## config.mk

```make
export PLATFORM = ihp-sg13g2
export DESIGN_NAME = timer_sequencer_flat
export DESIGN_NICKNAME = d
export VERILOG_FILES = /design/src/rtl/timer_sequencer_if.sv /design/src/rtl/timer_sequencer.sv /design/src/flat_wrapper.sv
export SDC_FILE = /design/constraint.sdc
export NUM_CORES = 1
export LEC_CHECK = 0
export ABC_CLOCK_PERIOD_IN_PS = 2900
export BUFFER_PORTS_ARGS = -buffer_cell sg13g2_buf_2
export CAP_MARGIN = 40
export CORE_MARGIN = 18
export CORE_UTILIZATION = 60
export DETAILED_ROUTE_END_ITERATION = 10
export GPL_ROUTABILITY_DRIVEN = 0
export MAX_ROUTING_LAYER = Metal4
export PLACE_DENSITY = 0.87
export SLEW_MARGIN = 5
export SYNTH_ARGS = -nofsm -noshare
export SYNTH_HDL_FRONTEND = slang
export SYNTH_SLANG_ARGS = --single-unit
```

## constraint.sdc

```tcl
create_clock -name clock -period 2.9 [get_ports clock]
set_clock_uncertainty 0.1 [all_clocks]
set_input_delay 0.58 -clock clock [delete_from_list [all_inputs] [get_ports clock]]
set_output_delay 0.58 -clock clock [all_outputs]
set_load 0.05 [all_outputs]
```

## src/rtl/timer_sequencer_if.sv

```systemverilog
// timer_sequencer_if: command handshake bundle between a command source and the timer sequencer
interface timer_sequencer_if #(
  parameter int WORD_WIDTH   = 20,
  parameter int REPEAT_WIDTH = 8
);
  logic                    cmd_valid;
  logic                    cmd_ready;
  logic                    cmd_abort;
  logic [WORD_WIDTH-1:0]   cmd_period;
  logic [REPEAT_WIDTH-1:0] cmd_repeat;
  modport master (output cmd_valid, cmd_period, cmd_repeat, cmd_abort, input cmd_ready);
  modport slave  (input cmd_valid, cmd_period, cmd_repeat, cmd_abort, output cmd_ready);
endinterface

```

## src/rtl/timer_sequencer.sv

```systemverilog
// timer_sequencer: command-driven interval timer sequencing one binary down-counter; optional TIMER_SEQUENCER_PAUSE_EN adds a pause input
module timer_sequencer #(
  parameter int WORD_WIDTH   = 20,
  parameter int REPEAT_WIDTH = 8
) (
  input  logic                    clock,
  input  logic                    clear,
`ifdef TIMER_SEQUENCER_PAUSE_EN
  input  logic                    pause,
`endif
  timer_sequencer_if.slave        bus,
  output logic                    busy,
  output logic                    tick,
  output logic                    done,
  output logic                    aborted,
  output logic [WORD_WIDTH-1:0]   count,
  output logic [REPEAT_WIDTH-1:0] periods_left
);
  localparam logic [WORD_WIDTH-1:0]   ONE_W = WORD_WIDTH'(1);
  localparam logic [REPEAT_WIDTH-1:0] ONE_R = REPEAT_WIDTH'(1);
  typedef enum logic {IDLE, RUN} state_t;
  state_t                state;
  logic [WORD_WIDTH-1:0] period;
  logic                  run;
`ifdef TIMER_SEQUENCER_PAUSE_EN
  assign run = !pause;
`else
  assign run = 1'b1;
`endif
  assign bus.cmd_ready = (state == IDLE);
  // Sequencer: accept commands, count down, reload or finish on expiry, honour abort.
  // periods_left == 0 while running marks free-running mode, so no separate mode bit is kept.
  always_ff @(posedge clock or posedge clear) begin
    if (clear) begin
      state        <= IDLE;
      busy         <= 1'b0;
      tick         <= 1'b0;
      done         <= 1'b0;
      aborted      <= 1'b0;
      count        <= '0;
      periods_left <= '0;
      period       <= '0;
    end else begin
      tick    <= 1'b0;
      done    <= 1'b0;
      aborted <= 1'b0;
      if (state == IDLE) begin
        if (bus.cmd_valid) begin
          period       <= bus.cmd_period;
          periods_left <= bus.cmd_repeat;
          count        <= bus.cmd_period - ONE_W;
          state        <= RUN;
          busy         <= 1'b1;
        end
      end else if (run && count == '0) begin
        tick <= 1'b1;
        if (periods_left == ONE_R) begin
          state        <= IDLE;
          busy         <= 1'b0;
          done         <= 1'b1;
          periods_left <= '0;
        end else if (bus.cmd_abort) begin
          state        <= IDLE;
          busy         <= 1'b0;
          aborted      <= 1'b1;
          periods_left <= '0;
        end else begin
          count        <= period - ONE_W;
          periods_left <= (periods_left != '0) ? periods_left - ONE_R : periods_left;
        end
      end else if (bus.cmd_abort) begin
        state        <= IDLE;
        busy         <= 1'b0;
        aborted      <= 1'b1;
        periods_left <= '0;
      end else if (run) begin
        count <= count - ONE_W;
      end
    end
  end
endmodule

```

## src/flat_wrapper.sv

```systemverilog
// flat-port wrapper written by rule: the top's interface ports become plain ports
module timer_sequencer_flat 
#(
  parameter int WORD_WIDTH   = 20,
  parameter int REPEAT_WIDTH = 8
)
  (clock, clear, busy, tick, done, aborted, count, periods_left, bus_cmd_valid, bus_cmd_period, bus_cmd_repeat, bus_cmd_abort, bus_cmd_ready);
  timer_sequencer_if #(.WORD_WIDTH(WORD_WIDTH), .REPEAT_WIDTH(REPEAT_WIDTH)) bus_i ();
  input  logic clock;
  input  logic clear;
  output logic busy;
  output logic tick;
  output logic done;
  output logic aborted;
  output logic [WORD_WIDTH-1:0] count;
  output logic [REPEAT_WIDTH-1:0] periods_left;
  input wire logic [$bits(bus_i.cmd_valid)-1:0] bus_cmd_valid;
  input wire logic [$bits(bus_i.cmd_period)-1:0] bus_cmd_period;
  input wire logic [$bits(bus_i.cmd_repeat)-1:0] bus_cmd_repeat;
  input wire logic [$bits(bus_i.cmd_abort)-1:0] bus_cmd_abort;
  output wire logic [$bits(bus_i.cmd_ready)-1:0] bus_cmd_ready;
  assign bus_i.cmd_valid = bus_cmd_valid;
  assign bus_i.cmd_period = bus_cmd_period;
  assign bus_i.cmd_repeat = bus_cmd_repeat;
  assign bus_i.cmd_abort = bus_cmd_abort;
  assign bus_cmd_ready = bus_i.cmd_ready;
  timer_sequencer #(.WORD_WIDTH(WORD_WIDTH), .REPEAT_WIDTH(REPEAT_WIDTH)) u_core (.clock(clock), .clear(clear), .bus(bus_i), .busy(busy), .tick(tick), .done(done), .aborted(aborted), .count(count), .periods_left(periods_left));
endmodule
```

## Yosys cells after proc, flatten, opt, wreduce, memory -nomap -nowiden

Index checks and enable logic that the tools add are counted.

- Equal/unequal tests: 6
- Add/subtract/negate cells: 4
- Mux-type cells: 32
- Reductions and logical operators: 6
- Bitwise gates (word level): 1

Operators with widths:

| kind | count |
|---|---|
| $mux 20 | 6 |
| $sub 20x1->20 const B | 3 |
| $mux 8 | 7 |
| $logic_not 20->1 | 1 |
| $mux 1 | 19 |
| $ne 3x3->1 const B | 4 |
| $eq 8x1->1 const B | 1 |
| $reduce_bool 8->1 | 1 |
| $sub 8x1->8 const B | 1 |
| $ne 4x4->1 const B | 1 |
| $reduce_and 4->1 | 1 |
| $reduce_and 3->1 | 1 |
| $reduce_and 2->1 | 1 |
| $reduce_bool 2->1 | 1 |
| $not 1->1 | 1 |

- Register bits after elaboration: 53
- Output and inout port bits: 33
- Input bits: 32

## Logic depth before layout (Yosys ltp)

Gate-level depths: netlist of run 1.

- Depth after elaboration: 6
- Gate-level depth with buffers: 12
- Gate-level depth less buffers: 10

## Worst setup path after synthesis of run 1

OpenSTA, ideal clock, no wires.

- Path kind: input to register
- Start point: input bus_cmd_period[1]
- End point: register u_core.count[15]
- Library setup time: 127 ps
- Cell stages on the path: 10
- Data required time: 2,673 ps
- Buffers on the path: 2
- Path slack: 996 ps
- Data arrival time: 1,677 ps
- Path through: nor3_1 > a21oi_1 > nand3b_1 > a221oi_1 > buf_2 > and4_1 > buf_2 > nand4_1 > xnor2_1 > o21ai_1

- Longest elaborated chain between the ends: 3

RTL lines:

| element | line | text |
|---|---|---|
| from (decl) | flat_wrapper.sv:18 | `input wire logic [$bits(bus_i.cmd_period)-1:0] bus_cmd_period;` |
| $sub 20x1->20 | timer_sequencer.sv:51 | `count <= bus.cmd_period - ONE_W;` |
| $mux 20 | timer_sequencer.sv:48 | `if (bus.cmd_valid) begin` |
| $mux 20 | timer_sequencer.sv:47 | `if (state == IDLE) begin` |
| to (signal assigned) | timer_sequencer.sv:51 |  |
| to (signal assigned) | timer_sequencer.sv:68 | `count <= period - ONE_W;` |
| to (signal assigned) | timer_sequencer.sv:77 | `count <= count - ONE_W;` |
| to (decl) | timer_sequencer.sv:16 | `output logic [WORD_WIDTH-1:0] count,` |

Every way passes these cells. The select of a mux whose other input is x is not followed.
A chain may end at the register's enable or synchronous reset.

## Worst setup path after layout of run 1

- Start point: register u_core.state
- End point: register u_core.count[18]

- Longest elaborated chain between the ends: 2
- Elaborated cells on any way between the ends: 6

RTL lines:

| element | line | text |
|---|---|---|
| from (decl) | timer_sequencer.sv:22 | `state_t state;` |
| from (signal assigned) | timer_sequencer.sv:35 | `state <= IDLE;` |
| from (signal assigned) | timer_sequencer.sv:52 | `state <= RUN;` |
| from (signal assigned) | timer_sequencer.sv:58 | `state <= IDLE;` |
| $ne 3x3->1 (no source line) / $reduce_bool 2->1 (equally long branches) | - |  |
| $reduce_and 4->1 (no source line) | - |  |

Parallel ways exist; a longest one is shown, timed or not.

==> impl_results.md, run 1 <==
* CTS Sinks at between 50 and 60
* Pre-CTS setup slack at between 600 and 700 ps
* Warnings, synthesis at 1
* Hold Fails Final Rpt at 0
* CP max stage delay at just under 300 ps
* Top cells by area, synth: dfrbpq_1, mux2_1, o21ai_1
* Total CTS buffers at 9
* Later-pin clock latency in the skew report at 230 ps
* Post-CTS Hold Buffers at 0
* Crit path launch type: flop
* DRC at 0
* Chip width at roughly 130 microns
* Starting Density at roughly three fifths
* Max_slew headroom at between 80% and 90%
* Drt total wl at approximately 11000 microns
* Routed vias at around 2800
* CTS clock-pin slew for the worst setup and hold paths at approximately 50 ps
* CP arrival at ~2200 ps
* Slowest-stage cell, CP: and4_1
* #FFs+latches synth at 53
* Post-synth top cells: dfrbpq_1, o21ai_1, a21oi_1, nor2_1, mux2_1
* Detailed Route Iter0 Violations at 263
* Final Cycle Share at 74.5%
* Slew Viols, Final at 0
* Hold Path Class: reg2reg
* Post-Syn Nets at between 300 and 400
* Die H at 132 microns
* Cell area after synthesis at 0.00553 sq mm
* Netlist cell types at 34
* Area Growth Syn to Fin at 14.4%
* CP cell instances: buf_1 -> mux2_1 -> nor2_1 -> nand3b_1 -> a221oi_1 -> buf_1 -> and4_1 -> nand4_1 -> xnor2_1 -> o21ai_1
* WP buf/inv at 2
* Critical Path Fanout Max at 8
* Main synth FF type: dfrbpq_1
* GRT Resource Usage Total at roughly 13%
* Max-cap violations at 0
* RSZ-0062 raised after global routing: no
* Number of setup violations in the final report at 0
* First-pass GRT wire length at 18200 microns
* CP Data Required Time at between 2000 and 3000 ps
* Area leader, netlist: dfrbpq_1
* GR Overflow Total at 0
* Post-CTS setup buffers at 0
* Syn avg cell area at 16.2 sq um
* Period minus WS final at about 2200 ps
* Slew at the pin with the worst max-slew slack at ~320 ps
* TritonCTS clock tree: built
* Cell count after synthesis at ~340
* Die area at 0.0174 sq mm
* Root buf cell: buf_4
* Vias in the first global route at between 2000 and 3000
* PortBufs at between 60 and 70
* Most frequent CP cell: buf_1
* Antenna viol nets, final at 0
* Final worst slack at 738 ps
* Critical path class: reg2reg
* Max-fanout violation count at 0
* Core box area at ~0.009 sq mm
* Drt pass-1 iters at 4
* Worst Setup End Kind: flop
* Pin count of the biggest net entering global routing at 9
* Post-CTS resize count at 0
* # Taps at 0
* Max clock buf depth at 2
* Register area share after synthesis at 46.9%
* PwrDens at between 300 and 400 mW/mm^2
* Leakage power at 204 nW
* Delay-heaviest family, CP: simple AND/OR/NAND/NOR gates
* Status: complete, no violations
* # rows at 25
* FMAX at roughly 0.46 GHz
* Share of cells above drive strength 1 at around a fifth
* TNS Setup at 0 ps
* CTS HTree Levels at 3
* Maximum vdd drop at ~2500 uV
* Count leader, synth: dfrbpq_1
* Post-synth top area share at between 40 and 50%
* Initial antenna violation count at 0
* Top-level port count at 65
* Diode count at 0
* Routed length per instance at between 20 and 30 microns
* NumNets Final at approximately 460
* Vias per cell at 6.58
* Detail Placement HPWL at a little under 9000 microns
worst min-delay path, delay by kind of cell, from the launching register on:
kind,cells,cell delay [ps]
DFF,1,170
buffers and inverters,1,50
AOI/OAI and AO/OA,1,60
metrics by stage:
step	cells	hold WS (ps)	instance area [sq um]	util (%)	power [mW]
2_1_floorplan	341	179	5530	-	1.86
3_3_place_gp	418	195	6180	68.5	2.06
3_5_place_dp	418	204	6180	68.5	2.09
4_1_cts	430	218	6330	70.1	2.36
5_1_grt	430	236	6330	70.1	2.46
6_report	430	218	6330	70.1	2.35
cell type report:
class                   count  area [sq um]
clock buffers               9           131
clock inverters             3          16.3
fillers                   437          2700
inverters                  12          68.9
multi-input cells         258          2710
flip-flops and latches     53          2600
repair buffers             95           806
cells in the final DEF (no fill, tap or decap), types with 6 or more instances in the layout:
master	instances
a21o_1	6
mux2_1	29
a221oi_1	7
and2_1	7
nand3_1	16
buf_1	31
nand2_1	22
or2_1	10
a22oi_1	6
nor3_1	10
a21oi_1	32
buf_2	64
o21ai_1	34
dfrbpq_1	53
inv_1	13
nor4_1	8
buf_4	9
nor2b_1	7
nor2_1	32
kinds of logic after synthesis:
logic type                synth area share [%]
AOI/OAI and AO/OA                         15.5
xor gates and xnor gates                  2.62
buffers and inverters                     4.07
DFF                                       46.9
muxes                                     9.51
and+or+nand+nor                           21.4
sequential cells by signal (all words and copies together), names as in the netlist:
| signal | count |
|---|---|
| u_core.aborted | 1 |
| u_core.busy | 1 |
| u_core.count | 20 |
| u_core.done | 1 |
| u_core.period | 20 |
| u_core.periods_left | 8 |
| u_core.state | 1 |
| u_core.tick | 1 |
routing by layer:
layer / GRT usage (%) / vias to the layer above / routed length (microns)
Metal1: - / 1434 / -
Metal5: - / - / 0
Metal2: 24.6 / 1284 / 5860
Metal4: 0.0273 / 0 / 561
Metal3: 13.7 / 110 / 4980
worst paths after layout:
kind / start / depth (start not counted) / slack, ps / end
max: u_core.state / 10 / 740 / u_core.count[18]
min reg2reg: u_core.period[18] / 2 / 220 / u_core.period[18]
min in group asynchronous: clear / 2 / 550 / u_core.period[7]
max reg2reg: u_core.state / 10 / 740 / u_core.count[18]
max in group asynchronous: clear / 5 / 1430 / u_core.period[2]
min: u_core.period[18] / 2 / 220 / u_core.period[18]
where the power goes:
part           total, mW  switching [mW]  internal [mW]
Sequential          1.35           0.125           1.22
Combinational      0.733           0.473          0.260
Clock              0.270           0.152          0.118
Total               2.35           0.751           1.60
No activity file was read; power rests on OpenSTA's default activity.
==> run 2: changes to the inputs <==
- ABC_AREA: default -> 1
- ABC_CLOCK_PERIOD_IN_PS: 2900 -> 2200
- CORE_UTILIZATION: 60 -> 56
- PLACE_DENSITY: 0.87 -> 0.82
- clock period: 2.9 -> 2.2 ns (I/O delays scaled with it)
==> impl_results.md, run 2 <==
* Fin cells at 484 (was 430)
* Flop-to-flop setup slack at 140 ps (was 740 ps)
* Max-cap violations at 0 (unchanged)
* Post-synth top cells: nor2_1, dfrbpq_1, inv_1, nand2_1, o21ai_1 (was dfrbpq_1, o21ai_1, a21oi_1, nor2_1, mux2_1)
* Hold Fails Final Rpt at 0 (unchanged)
* CP cell instances: nor2_1 -> nand2_2 -> nor3_2 -> nand3_1 -> nand2_1 -> nand2_1 -> nand2_2 -> nor3_2 -> nand4_1 -> nor3_2 -> nand4_1 -> buf_2 -> inv_1 -> nand3_1 -> nor2b_2 -> a21oi_2 -> a21oi_1 (was buf_1 -> mux2_1 -> nor2_1 -> nand3b_1 -> a221oi_1 -> buf_1 -> and4_1 -> nand4_1 -> xnor2_1 -> o21ai_1)
* Register area share after synthesis at 47.5% (was 46.9%)
* Regs by FF count: u_core.count: 20 flops, u_core.period: 20 flops, u_core.periods_left: 8 flops (unchanged)
* Initial antenna violation count at 0 (unchanged)
* DP Area at 0.00609 sq mm (was 0.00618 sq mm)
* Pre-CTS setup slack at 63.0 ps (was 623 ps)
* NumNets Final at 515 (was 461)
* Switching portion of total power at 31.5% (was 31.9%)
* Main synth FF type: dfrbpq_1 (unchanged)
* Cell area after synthesis at 0.00547 sq mm (was 0.00553 sq mm)
* Later-pin clock latency in the skew report at 230 ps (about the same)
* Most frequent CP cell: nor3_2 (was buf_1)
* Vias per cell at 6.03 (was 6.58)
* Critical Path Fanout Max at 4 (was 8)
* DRC at 0 (unchanged)
* Total power draw at 3.01 mW (was 2.35 mW)
* WL Metal4 at 538 microns (was 561 microns)
* TritonCTS clock tree: built (unchanged)
* Delay-heaviest family, CP: simple AND/OR/NAND/NOR gates (unchanged)
* Warnings, synthesis at 1 (unchanged)
* Fin area at 0.00637 sq mm (was 0.00633 sq mm)
* Placed Instances at 462 (was 418)
* Total CTS buffers at 9 (unchanged)
* Commonest non-fill, non-tap cell in the layout: buf_2 (unchanged)
* Hold Path Class: reg2reg (unchanged)
* CTS HTree Levels at 3 (unchanged)
* Top-level port count at 65 (unchanged)
* Routed length per instance at 22.4 microns (was 26.5 microns)
* Area leader, netlist: dfrbpq_1 (unchanged)
* CP max stage delay at 230 ps (was 290 ps)
* Detail Placement HPWL at 8520 microns (was 8940 microns)
* WP buf/inv at 2 (unchanged)
* CTS clock-pin slew for the worst setup and hold paths at 50 ps (about the same)
* Pin count of the biggest net entering global routing at 9 (unchanged)
* Root buf cell: buf_4 (unchanged)
* GRT Resource Usage Total at 11.6% (was 12.9%)
* Worst hold start: u_core.period[8] (was u_core.period[18])
* Fin util at 68.5% (was 70.1%)
* Post-Syn Nets at 409 (was 373)
* Slew at the pin with the worst max-slew slack at 335 ps (was 320 ps)
* Final Cycle Share at 93.8% (was 74.5%)
* Die H at 135 microns (was 132 microns)
* Drt total wl at 10900 microns (was 11400 microns)
* Core box area at 0.00930 sq mm (was 0.00903 sq mm)
* Starting Density at 58.8% (was 61.3%)
* Die area at 0.0182 sq mm (was 0.0174 sq mm)
* Reg-to-reg startpoint: u_core.count[17] (was u_core.state)
* R2R cell count at 17 (was 10)
* Status: complete, no violations (unchanged)
* P_int at 2.06 mW (was 1.60 mW)
* First-pass GRT wire length at 17300 microns (was 18200 microns)
* FMAX at 0.485 GHz (was 0.463 GHz)
* Drt pass-1 iters at 4 (unchanged)
* Max-fanout violation count at 0 (unchanged)
* CTS Sinks at 53 (unchanged)
* Netlist cell types at 34 (unchanged)
* Metal2 wire length at 5770 microns (was 5860 microns)
* Top routing layer in use: Metal4 (unchanged)
* Vias in the first global route at 2857 (was 2829)
* Layout fillers at 472 (was 437)
* Most frequent cells in the layout: buf_2, inv_1, nor2_1 (was buf_2, dfrbpq_1, o21ai_1)
* Slew Viols, Final at 0 (unchanged)
* Sw Pwr at 0.948 mW (was 0.751 mW)
* Leakage power at 215 nW (was 204 nW)
* Top cells by area, synth: dfrbpq_1, nor2_1, o21ai_1 (was dfrbpq_1, mux2_1, o21ai_1)
* Cell count after synthesis at 377 (was 341)
* Post-synth top area share at 47.5% (was 46.9%)
* Post-CTS Hold Buffers at 0 (unchanged)
* Final worst slack at 137 ps (was 738 ps)
* Maximum vdd drop at 4940 uV (was 2470 uV)
* #FFs+latches synth at 53 (unchanged)
* PortBufs at 64 (unchanged)
* PwrDens at 473 mW/mm^2 (was 371 mW/mm^2)
* Crit path launch type: flop (unchanged)
* CP Data Required Time at 2210 ps (was 2900 ps)
* Antenna viol nets, final at 0 (unchanged)
* Worst Hold Path Cells at 2 (unchanged)
* Period minus WS final at 2060 ps (was 2160 ps)
* Metal3 Wirelength at 4550 microns (was 4980 microns)
* WHS Endpoint: u_core.period[8] (was u_core.period[18])
* # Taps at 0 (unchanged)
* Critical path class: reg2reg (unchanged)
* Area Growth Syn to Fin at 16.5% (was 14.4%)
* Diode count at 0 (unchanged)
* Power share of the clock group at 11.8% (was 11.5%)
* Max clock buf depth at 2 (unchanged)
* Detailed Route Iter0 Violations at 194 (was 263)
* # rows at 25 (unchanged)
* Logic gate share of total power at 30.0% (was 31.2%)
* Number of setup violations in the final report at 0 (unchanged)
* Count leader, synth: nor2_1 (was dfrbpq_1)
* GR Overflow Total at 0 (unchanged)
* Chip width at 135 microns (was 132 microns)
* Slowest-stage cell, CP: dfrbpq_1 (was and4_1)
* Worst Setup End Kind: flop (unchanged)
* Syn avg cell area at 14.5 sq um (was 16.2 sq um)
* Sequential share of power at 58.2% (was 57.3%)
* Share of cells above drive strength 1 at 25.2% (was 19.1%)
* Routed vias at 2920 (was 2828)
* CP arrival at 2070 ps (was 2160 ps)
* Worst R2R End: u_core.count[16] (was u_core.count[18])
* Max_slew headroom at 86.6% (was 87.2%)
run 2: layout make-up:
class                      instances  area, sq um  area share, %
clock buffer                       9          131           2.05
clock inverter                     3         16.3          0.256
inverter                          58          343           5.38
multi-input combinational        249         2320           36.4
sequential                        53         2630           41.2
timing repair buffer             112          933           14.6
run 2: how the worst max path moves through the flow:
stage | slack (ps) | cells past startpoint | endpoint | startpoint
floorplan | 110 | 15 | u_core.count[15] | u_core.count[1]
global placement | 130 | 13 | u_core.count[15] | bus_cmd_period[2]
detailed placement | 60 | 14 | u_core.count[16] | bus_cmd_period[3]
CTS | 80 | 16 | u_core.count[16] | u_core.count[0]
global route | -30 | 17 | u_core.count[16] | u_core.count[5]
finish | 140 | 17 | u_core.count[16] | u_core.count[17]
run 2: cells by family (layout without fill, tap and decap cells):
kind of cell	count (synthesis)	in the layout	synth area share (%)
AND/OR/NAND/NOR	145	145	22.0
AO/OA/AOI/OAI	99	99	18.5
buffers and inverters	75	182	10.6
flip-flops	53	53	47.5
XOR/XNOR	3	3	0.796
multiplexers	2	2	0.663
run 2: repair_timing:
| item | in CTS | in global routing |
|---|---|---|
| setup buffers | 0 | 10 |
| resized for setup | 0 | 22 |
| endpoints found under the setup margin | 0 | 9 |
run 2: layer usage:
metal | GRT usage (%) | vias to the layer above
Metal5 | - | -
Metal4 | 0.0260 | 0
Metal3 | 12.2 | 106
Metal2 | 22.3 | 1318
Metal1 | - | 1496
run 2: power by group through the flow:
stage	Clock (mW)	Sequential [mW]	Combinational, mW
6_report	0.354	1.76	0.904
5_1_grt	0.403	1.78	0.988
4_1_cts	0.367	1.74	0.890
3_5_place_dp	0	1.75	0.886
3_3_place_gp	0	1.75	0.864
2_1_floorplan	0	1.97	0.418
run 2: tightest hold or removal path, cell delays in order (launching register included):
cell and delay (ps):
dfrbpq_1 180, nand2_1 40, o21ai_1 40
run 2: stage by stage:
stage,hold WS (ps),setup TNS (ps)
6_report,193,0
2_1_floorplan,168,0
5_1_grt,215,-68.4
3_3_place_gp,180,0
4_1_cts,197,0
3_5_place_dp,184,0
==> run 3: changes to the inputs <==
--- a/constraint.sdc
+++ b/constraint.sdc
@@ -4,2 +4,2 @@
 set_output_delay 0.44 -clock clock [all_outputs]
-set_load 0.05 [all_outputs]
+set_load 0.1 [all_outputs]
==> impl_results.md, run 3 (synthesized netlist as in run 2, its figures left out) <==
* Routed vias at 2871 (was 2920)
* Worst Setup End Kind: flop (unchanged)
* Routed length per instance at 22.1 microns (was 22.4 microns)
* TritonCTS clock tree: built (unchanged)
* CTS HTree Levels at 3 (unchanged)
* Number of setup violations in the final report at 0 (unchanged)
* Power share of the clock group at 11.7% (was 11.8%)
* FMAX at 0.488 GHz (was 0.485 GHz)
* Period minus WS final at 2050 ps (was 2060 ps)
* Core box area at 0.00930 sq mm (unchanged)
* Final worst slack at 150 ps (was 137 ps)
* Critical Path Fanout Max at 5 (was 4)
* Die H at 135 microns (unchanged)
* Pin count of the biggest net entering global routing at 9 (unchanged)
* Vias per cell at 5.88 (was 6.03)
* Drt total wl at 10800 microns (was 10900 microns)
* Vias in the first global route at 2786 (was 2857)
* Antenna viol nets, final at 0 (unchanged)
* Logic gate share of total power at 35.5% (was 30.0%)
* Fin Hold WS at 196 ps (was 193 ps)
* Most frequent cells in the layout: buf_2, inv_1, nor2_1 (unchanged)
* Regs by FF count: u_core.count: 20 flops, u_core.period: 20 flops, u_core.periods_left: 8 flops (unchanged)
* Slew at the pin with the worst max-slew slack at 340 ps (was 335 ps)
* NumNets Final at 515 (unchanged)
* Maximum vdd drop at 7220 uV (was 4940 uV)
* Metal2 Use GR at 21.4% (was 22.3%)
* Diode count at 0 (unchanged)
* Sw Pwr at 1.25 mW (was 0.948 mW)
* GRT Resource Usage Total at 11.3% (was 11.6%)
* GR Overflow Total at 0 (unchanged)
* Critical path class: reg2reg (unchanged)
* First-pass GRT wire length at 16800 microns (was 17300 microns)
* Area Growth Syn to Fin at 16.9% (was 16.5%)
* Leakage power at 214 nW (was 215 nW)
* Later-pin clock latency in the skew report at 230 ps (about the same)
* Fin area at 0.00639 sq mm (was 0.00637 sq mm)
* Starting Density at 58.8% (unchanged)
* Max clock buf depth at 2 (unchanged)
* PortBufs at 64 (unchanged)
* Detail Placement HPWL at 8430 microns (was 8520 microns)
* Detailed Route Iter0 Violations at 226 (was 194)
* Drt pass-1 iters at 4 (unchanged)
* Commonest non-fill, non-tap cell in the layout: buf_2 (unchanged)
* Pre-CTS setup slack at 10.4 ps (was 63.0 ps)
* Fin util at 68.8% (was 68.5%)
* Max-cap violations at 0 (unchanged)
* # Taps at 0 (unchanged)
* Placed Instances at 464 (was 462)
* Root buf cell: buf_4 (unchanged)
* Total CTS buffers at 9 (unchanged)
* # rows at 25 (unchanged)
* Die area at 0.0182 sq mm (unchanged)
* DRC at 0 (unchanged)
* Initial antenna violation count at 0 (unchanged)
* Max-fanout violation count at 0 (unchanged)
* Switching portion of total power at 37.4% (was 31.5%)
* Global routing's busiest layer: Metal2 (unchanged)
* Hold Fails Final Rpt at 0 (unchanged)
* CP Data Required Time at 2210 ps (about the same)
* CP arrival at 2060 ps (was 2070 ps)
* DP Area at 0.00615 sq mm (was 0.00609 sq mm)
* PwrDens at 522 mW/mm^2 (was 473 mW/mm^2)
* Status: complete, no violations (unchanged)
* TNS Setup at 0 ps (unchanged)
* Chip width at 135 microns (unchanged)
* Share of cells above drive strength 1 at 25.8% (was 25.2%)
* Final Cycle Share at 93.2% (was 93.8%)
* Total power draw at 3.34 mW (was 3.01 mW)
* Max_slew headroom at 86.4% (was 86.6%)
* CTS clock-pin slew for the worst setup and hold paths at 50 ps (about the same)
* CTS Sinks at 53 (unchanged)
* Slew Viols, Final at 0 (unchanged)
* Top-level port count at 65 (unchanged)
* GR Util Metal4 at 0% (was 0.0260%)
* Sequential share of power at 52.8% (was 58.2%)
* P_int at 2.09 mW (was 2.06 mW)
* Fin cells at 488 (was 484)
* Hold Path Class: reg2reg (unchanged)
* Crit path launch type: flop (unchanged)
* Grt Metal3 use at 12.2% (about the same)
==> run 3: timing repair <==
item,CTS,global route
setup buffers,0,8
gates resized for setup,0,2
endpoints found under the setup margin,0,7
hold buffers,0,0
==> run 3: critical path, stage by stage, from the launching register on <==
cell and delay (ps):
dfrbpq_2 220, nor2_2 40, nand3_1 40, nor2_2 60, nand2_2 80, nor2_2 80, buf_1 120, a21oi_1 110
nand4_1 200, nor3_2 120, nand4_1 150, buf_4 130, inv_1 50, nand3_1 120, nor2b_2 120, a21oi_1 100
a21oi_1 90
==> run 3: worst paths after layout <==
check                             startpoint                end  slack, ps  cells after the start
min in group asynchronous              clear   u_core.count[19]        450                      2
max in group asynchronous              clear    u_core.count[4]       1060                      4
setup reg to reg             u_core.count[0]   u_core.count[16]        150                     16
hold reg to reg            u_core.period[13]  u_core.period[13]        200                      2
setup / recovery             u_core.count[0]   u_core.count[16]        150                     16
hold / removal             u_core.period[13]  u_core.period[13]        200                      2
==> run 3: routing by layer <==
metal | part of all wire, % | up-vias | routed length, microns
Metal2 | 54 | 1290 | 5830
Metal1 | - | 1501 | -
Metal4 | 3.9 | 0 | 422
Metal5 | 0 | - | 0
Metal3 | 42 | 80 | 4520
==> run 3: cell type report <==
| cell class | count | area, sq um |
|---|---|---|
| Sequential cell | 53 | 2630 |
| Inverter | 58 | 343 |
| Clock inverter | 3 | 16.3 |
| Multi-Input combinational cell | 249 | 2290 |
| Clock buffer | 13 | 160 |
| Fill cell | 471 | 2900 |
| Timing Repair Buffer | 112 | 947 |
==> run 3: power by group through the flow <==
stage	combinational, mW	clock [mW]	sequential, mW
floorplan	0.424	0	2.29
global placement	1.16	0	1.78
detailed placement	1.18	0	1.78
CTS	1.18	0.401	1.77
global route	1.26	0.438	1.79
finish	1.18	0.391	1.76
